$ cat src/rtl/crc_bit_cnt.sv
// ============================================================================
// Module      : crc_bit_cnt
// Description : 3-bit CRC bit counter with clear/increment and last-bit flag
// Revision    : 1.0
// ============================================================================
`default_nettype none

module crc_bit_cnt (
    input  logic clk,
    input  logic rst,
    input  logic clr,
    input  logic inc,
    output logic last
);

    logic [2:0] r_cnt;

    always_ff @(posedge clk or negedge rst) begin
        if (!rst) begin
            r_cnt <= 3'd0;
        end else if (clr) begin
            r_cnt <= 3'd0;
        end else if (inc) begin
            r_cnt <= r_cnt + 3'd1;
        end
    end

    assign last = inc && (r_cnt == 3'd7);

endmodule

`default_nettype wire

$ cat config.mk
export PLATFORM = ihp-sg13g2
export DESIGN_NAME = crc_bit_cnt
export DESIGN_NICKNAME = d
export VERILOG_FILES = /design/src/rtl/crc_bit_cnt.sv
export SDC_FILE = /design/constraint.sdc
export NUM_CORES = 1
export LEC_CHECK = 0
export BUFFER_PORTS_ARGS = -buffer_cell sg13g2_buf_2
export CORE_AREA = 25 25 88 91
export DETAILED_ROUTE_END_ITERATION = 12
export DIE_AREA = 0 0 113 116
export PLACE_DENSITY = 0.3
export SYNTH_ARGS = -nofsm -noshare
export SYNTH_HDL_FRONTEND = slang
export SYNTH_SLANG_ARGS = --single-unit
$ cat constraint.sdc
create_clock -name clk -period 0.8 [get_ports clk]
set_input_delay 0 -clock clk [delete_from_list [all_inputs] [get_ports clk]]
set_output_delay 0 -clock clk [all_outputs]
set_load 0.005 [all_outputs]
==> metrics.log, run 1 <==
[metrics] violation count after the first detailed-routing iteration: 5
[metrics] first-pass GRT wire length: 813 um
[metrics] via density per instance: 4.36
[metrics] largest register by flop count: r_cnt
[metrics] RSZ-0062 raised after global routing: false
[metrics] clock tree from TritonCTS: built
[metrics] number of max-cap violations: 0
[metrics] switching power summed over all nets: 62.9 uW
[metrics] gpl congestion: 0.478
[metrics] Antenna Nets Post-Route: 0
[metrics] Flop pwr share: 59.5%
[metrics] Fillers: 312
[metrics] later-pin clock latency in the skew report: 140 ps
[metrics] net count after synthesis: 17
[metrics] status: completed
[metrics] actual transition at the worst max-transition pin: 128 ps
[metrics] post-cts sizing count: 0
[metrics] post-detailed-routing wire length: 503 um
[metrics] flip-flop and latch count after synthesis: 3
[metrics] Sinks on Clock Net: 3
[metrics] maximum count of clock buffers along a single path: 2
[metrics] Worst Hold Slack: 49.4 ps
[metrics] number of well taps: 0
[metrics] GRT Residual Overflow: 0
[metrics] final net count: 27
[metrics] post-synth design cell area: 241 um^2
[metrics] count of inserted antenna diode cells: 0
[metrics] final setup skew: 4.27 ps
[metrics] IO Count: 5
[metrics] most area-consuming cells after synthesis: dfrbpq_1 61%, nor2_1 12%, xnor2_1 12%
[metrics] number of flip-flops under the largest register name: 3
[metrics] warning count from the yosys run: 1
[metrics] Die Y-Extent: 116 um
[metrics] vias in the first global route: 132
[metrics] internal power summed over all cells: 306 uW
[metrics] clock-pin slew of the registers on the worst-case setup and hold paths: 30 ps
[metrics] clock power share: 34.1%
[metrics] number of unique standard cell types used by synthesis: 7
[metrics] final hold vios: 0
[metrics] detailed-routing iteration count for the pre-antenna-repair pass: 4
[metrics] top cell type by total area after synthesis: dfrbpq_1
[metrics] max-fanout violation count: 0
[metrics] switching power as a share of total power: 17.0%
[metrics] routed wire length per instance: 22.9 um
[metrics] peak clock frequency supported by timing: 1.54 GHz
[metrics] setup TNS: 0 ps
[metrics] Max rail drop VDD: 0.00514 V
[metrics] Placement Rows: 17
[metrics] Gate Count Post-Synth: 13
[metrics] top-area cell type share of the netlist area: 60.9%
[metrics] effective utilization at floorplan: 6.02%
[metrics] pin count of the biggest net entering global routing: 4
[metrics] post-CTS repair timing setup buffer count: 0
[metrics] Rel. slew slack: 94.9%
[metrics] critical path data required time: 800 ps
[metrics] number of buffers inserted during clock tree synthesis: 3
[metrics] Std-Cell Core Area: 4010 um^2
[metrics] final setup violation count: 0
[metrics] CP endpoint kind: output pin
[metrics] synthesis-to-layout area growth: 35.3%
[metrics] overall routing resource usage: 0.744%
[metrics] sequential fraction of the synthesis area: 60.9%
[metrics] share of the cycle needed by the critical path after routing: 81.0%
[metrics] R2R cell count: 3
[metrics] count of input and output buffers: 4
[metrics] arrival time reported for the critical path endpoint: 650 ps
[metrics] layout cell share with drive strength beyond 1: 31.8%
[metrics] number of levels in the clock H-tree: 1
[metrics] leakage power total: 0.230 uW
[metrics] Avg Cell Area, Syn: 18.6 um^2
[metrics] Die Area: 13100 um^2
[metrics] Metal4 Wirelength: 0 um
[metrics] total power density per cell area: 1130 nW/um^2
[metrics] Metal2 wire length: 147 um
[metrics] Final Slew Violations: 0
[metrics] die boundary width: 113 um
[metrics] worst min-delay path class: input port to asynchronous set/reset pin
[metrics] clock period minus final worst setup slack: 648 ps
[metrics] kind of launch point of the worst setup path: register
[metrics] critical path peak fanout: 3
[metrics] portion of total power attributed to combinational logic: 6.3%
[metrics] Metal3 Wirelength: 356 um
[metrics] routed via count: 96
[metrics] initial antenna violation count: 0
[metrics] path type of the worst setup path: register to output pin
[metrics] CTS Root Buffer Type: buf_2
[metrics] DR DRC count: 0
[metrics] largest registers: r_cnt (3)
==> critical path, stage by stage, from the launching register on <==
cell and delay (ps):
dfrbpq_1 200, nand3_1 140, nor2_1 80, buf_2 90
==> metrics by stage <==
stage                     instance area [um^2]  cells  total power, uW  utilization, %  worst slack (ps)
after floorplan                            241     13              231               -               237
after detailed placement                   278     17              242            6.92               169
after global routing                       327     22              388            8.14              81.0
after global placement                     278     17              242            6.92               183
after CTS                                  327     22              373            8.14               136
final                                      327     22              369            8.14               152
==> kinds of logic (layout without fill, tap and decap cells) <==
group                  count (synthesis)  count (layout)  synth area share, %
AND/OR/NAND/NOR                        6               6                 18.8
XOR/XNOR                               3               3                 18.0
flip-flops                             3               3                 60.9
buffers and inverters                  1              10                 2.26
==> path summary, 6_finish.rpt <==
check                      slack, ps       end      from
min                               50  r_cnt[2]       rst
max                              150      last  r_cnt[0]
max in group asynchronous        730  r_cnt[1]       rst
min reg2reg                      340  r_cnt[0]  r_cnt[0]
max reg2reg                      170  r_cnt[2]  r_cnt[0]
min in group clk                  70  r_cnt[0]       inc
==> metal layers <==
metal	global-route usage, %	share of wire [%]
Metal2	1.05	29
Metal4	0	0
Metal3	1.82	71
Metal5	0	0
==> synthesized netlist by cell type <==
| cell type | instances |
|---|---|
| xnor2_1 | 2 |
| inv_1 | 1 |
| dfrbpq_1 | 3 |
| nor2_1 | 4 |
| nand2_1 | 1 |
| xor2_1 | 1 |
| nand3_1 | 1 |
==> cells in the final DEF, fill, tap and decap left out, drive strengths merged <==
cell type    synthesis  final
xor2                 1      1
xnor2                2      2
nand3                1      1
nor2                 4      4
dlygate4sd3          0      1
nand2                1      1
buf                  0      7
dfrbpq               3      3
inv                  1      2
==> timing repair <==
item                                    in CTS  in global routing
hold buffers                                 1                  0
endpoints found under the setup margin       0                  0
hold endpoints to repair                     2                  0
==> power by group through the flow <==
stage	clock [uW]	combinational [uW]	sequential (uW)
floorplan	0	10.3	221
global placement	0	20.5	221
detailed placement	0	20.1	222
CTS	129	23.8	220
global route	141	26.7	221
finish	126	23.3	220
==> final cells by class <==
cell class,count,area [um^2],area share [%]
sequential,3,147,45.0
inverter,1,5.44,1.67
clock inverter,1,5.44,1.67
multi-input combinational,9,88.9,27.2
clock buffer,3,27.2,8.33
timing repair buffer,5,52.6,16.1
Power figures use the tool's default switching activity.
==> inputs of run 2 (changes only) <==
Settings changed: ABC_AREA set to 1.
==> run 2 against run 1 <==
  * Clock power barely moved
  * Register-to-register slack improved by 50 ps
  * Worst setup slack improved by 17 ps
  * Synthesized area rose by 11%
  * Die area did not move
  * Synthesized cell count rose by 38%
  * Worst hold slack got worse by 43 ps
  * Clock skew fell by 4.2 ps
  * Critical endpoint unchanged
==> metrics.log, run 2 <==
[metrics] DR DRC count: 0 (unchanged)
[metrics] post-detailed-routing wire length: 529 um (was 503 um)
[metrics] final standard cell area without fillers: 337 um^2 (was 327 um^2)
[metrics] number of well taps: 0 (unchanged)
[metrics] later-pin clock latency in the skew report: 130 ps (was 140 ps)
[metrics] Worst Hold Slack: 6.21 ps (was 49.4 ps)
[metrics] synthesis-to-layout area growth: 25.7% (was 35.3%)
[metrics] number of unique standard cell types used by synthesis: 9 (was 7)
[metrics] die boundary width: 113 um (unchanged)
[metrics] worst reg2reg path startpoint: r_cnt[0] (unchanged)
[metrics] clock-pin slew of the registers on the worst-case setup and hold paths: 30 ps (about the same)
[metrics] Max rail drop VDD: 0.000774 V (was 0.00514 V)
[metrics] final net count: 31 (was 27)
[metrics] worst path setup slack after routing: 169 ps (was 152 ps)
[metrics] Critical path origin: r_cnt[0] (unchanged)
[metrics] CTS Root Buffer Type: buf_2 (unchanged)
[metrics] sequential fraction of the synthesis area: 54.7% (was 60.9%)
[metrics] kind of launch point of the worst setup path: register (unchanged)
[metrics] post-CTS repair timing setup buffer count: 0 (unchanged)
[metrics] total power density per cell area: 1060 nW/um^2 (was 1130 nW/um^2)
[metrics] leakage power total: 0.228 uW (was 0.230 uW)
[metrics] peak clock frequency supported by timing: 1.59 GHz (was 1.54 GHz)
[metrics] Post-Place Worst Slack: 218 ps (was 169 ps)
[metrics] most used standard cell by instance count after synthesis: inv_1 (was nor2_1)
[metrics] gpl congestion: 0.460 (was 0.478)
[metrics] number of max-cap violations: 0 (unchanged)
[metrics] primary flip-flop cell chosen by synthesis mapping: dfrbpq_1 (unchanged)
[metrics] warning count from the yosys run: 1 (unchanged)
[metrics] path type of the worst setup path: register to output pin (unchanged)
[metrics] net count after synthesis: 22 (was 17)
[metrics] Final Slew Violations: 0 (unchanged)
[metrics] Die Area: 13100 um^2 (unchanged)
[metrics] dpl cell area: 305 um^2 (was 278 um^2)
[metrics] Gate Count Post-Synth: 18 (was 13)
[metrics] critical path peak fanout: 3 (unchanged)
[metrics] setup TNS: 0 ps (unchanged)
[metrics] Avg Cell Area, Syn: 14.9 um^2 (was 18.6 um^2)
[metrics] Metal2 wire length: 322 um (was 147 um)
[metrics] most common cell after layout, fill and taps aside: buf_2 (unchanged)
[metrics] FF-to-FF End: r_cnt[2] (unchanged)
[metrics] top cell type by total area after synthesis: dfrbpq_1 (unchanged)
[metrics] number of levels in the clock H-tree: 1 (unchanged)
[metrics] flip-flop and latch count after synthesis: 3 (unchanged)
[metrics] arrival time reported for the critical path endpoint: 630 ps (was 650 ps)
[metrics] layout cell share with drive strength beyond 1: 38.5% (was 31.8%)
[metrics] via density per instance: 4.73 (was 4.36)
[metrics] most used standard cells in the synthesized netlist: 4 x inv_1, 3 x dfrbpq_1 (was 4 x nor2_1, 3 x dfrbpq_1, 2 x xnor2_1)
[metrics] slack of the worst reg-to-reg path: 220 ps (was 170 ps)
[metrics] post-synth design cell area: 269 um^2 (was 241 um^2)
[metrics] clock period minus final worst setup slack: 631 ps (was 648 ps)
[metrics] leading cell types in the layout, fill and taps excluded: 7 x buf_2, 5 x inv_1, 3 x dfrbpq_1 (was 7 x buf_2, 4 x nor2_1, 3 x dfrbpq_1)
[metrics] Metal4 Wirelength: 0 um (unchanged)
[metrics] largest register by flop count: r_cnt (unchanged)
[metrics] initial antenna violation count: 0 (unchanged)
[metrics] GRT Residual Overflow: 0 (unchanged)
[metrics] Rel. slew slack: 96.4% (was 94.9%)
[metrics] effective utilization at floorplan: 6.70% (was 6.02%)
[metrics] CP endpoint kind: output pin (unchanged)
[metrics] vias in the first global route: 152 (was 132)
[metrics] most area-consuming cells after synthesis: dfrbpq_1 55%, inv_1 8.1%, nand2_2 8.1% (was dfrbpq_1 61%, nor2_1 12%, xnor2_1 12%)
[metrics] count of input and output buffers: 4 (unchanged)
[metrics] clock tree from TritonCTS: built (unchanged)
[metrics] final hold vios: 0 (unchanged)
[metrics] actual transition at the worst max-transition pin: 89.2 ps (was 128 ps)
[metrics] number of flip-flops under the largest register name: 3 (unchanged)
[metrics] final setup violation count: 0 (unchanged)
[metrics] Antenna Nets Post-Route: 0 (unchanged)
[metrics] post-cts sizing count: 0 (unchanged)
[metrics] count of inserted antenna diode cells: 0 (unchanged)
[metrics] Std-Cell Core Area: 4010 um^2 (unchanged)
[metrics] pin count of the biggest net entering global routing: 4 (unchanged)
[metrics] final setup skew: 0.108 ps (was 4.27 ps)
[metrics] Sinks on Clock Net: 3 (unchanged)
[metrics] routed wire length per instance: 20.3 um (was 22.9 um)
[metrics] Die Y-Extent: 116 um (unchanged)
[metrics] IO Count: 5 (unchanged)
[metrics] status: completed (unchanged)
[metrics] max-fanout violation count: 0 (unchanged)
[metrics] CP endpoint: last (unchanged)
[metrics] overall routing resource usage: 0.783% (was 0.744%)
[metrics] RSZ-0062 raised after global routing: false (unchanged)
[metrics] number of buffers added to fix hold violations after cts: 0 (was 1)
[metrics] violation count after the first detailed-routing iteration: 9 (was 5)
[metrics] maximum count of clock buffers along a single path: 2 (unchanged)
[metrics] critical path data required time: 800 ps (about the same)
[metrics] share of the cycle needed by the critical path after routing: 78.9% (was 81.0%)
[metrics] Fillers: 319 (was 312)
[metrics] count of cells along the worst hold path: 2
[metrics] Placement Rows: 17 (unchanged)
[metrics] first-pass GRT wire length: 957 um (was 813 um)
[metrics] R2R cell count: 4 (was 3)
[metrics] routed via count: 123 (was 96)
[metrics] worst min-delay path class: input port to register (was input port to asynchronous set/reset pin)
[metrics] largest registers: r_cnt (3) (unchanged)
[metrics] final cell utilization of the core: 8.42% (was 8.14%)
[metrics] Metal3 Wirelength: 207 um (was 356 um)
[metrics] detailed-routing iteration count for the pre-antenna-repair pass: 2 (was 4)
[metrics] number of buffers inserted during clock tree synthesis: 3 (unchanged)
[metrics] top-area cell type share of the netlist area: 54.7% (was 60.9%)
[metrics] placed wire-length estimate: 476 um
-- run 2: cell types whose count changed after synthesis, sizes merged --
| cell | delta |
|---|---|
| xor2 | -1 |
| nand2 | +3 |
| inv | +3 |
| nor2b | +2 |
| xnor2 | -2 |
| nor3 | +2 |
| nor2 | -2 |
-- run 2: cells by family after synthesis --
| logic type | count (synthesis) | share of synthesized area [%] |
|---|---|---|
| buffers and inverters | 4 | 8.11 |
| flip-flops | 3 | 54.7 |
| AND/OR/NAND/NOR | 11 | 37.2 |
-- run 2: worst min-delay path by stage --
stage / from / end / slack (ps)
floorplan: clr / r_cnt[0] / 60
CTS: clr / r_cnt[0] / 6
detailed placement: clr / r_cnt[0] / 150
global route: clr / r_cnt[1] / 20
finish: clr / r_cnt[0] / 6
global placement: clr / r_cnt[1] / 150
-- run 2: power breakdown --
group	switching, uW	internal, uW
clock	46.0	76.7
combinational	9.23	9.73
sequential	3.94	212
total	59.2	299
-- run 2: per-stage QoR --
stage | total power (uW) | cells
floorplan | 227 | 18
global placement | 237 | 22
detailed placement | 237 | 22
CTS | 362 | 26
global route | 377 | 26
finish | 358 | 26
-- run 2: metal layers --
layer / share of wire, % / global-route usage, %
Metal3: 39 / 1.01
Metal5: 0 / 0
Metal4: 0 / 0
Metal2: 61 / 2.25
-- run 2: area by class of cell --
class	instances	area, um^2	area share, %
inverters	4	21.8	6.45
multi-input cells	11	99.8	29.6
clock buffers	3	27.2	8.06
clock inverters	1	5.44	1.61
repair buffers	4	36.3	10.8
flip-flops and latches	3	147	43.5
-- run 2: critical path: stages (launching register included) --
cell and delay, ps:
dfrbpq_1 200, nand2_2 60, nor2b_2 70, nand2_2 60, inv_1 30, buf_2 70
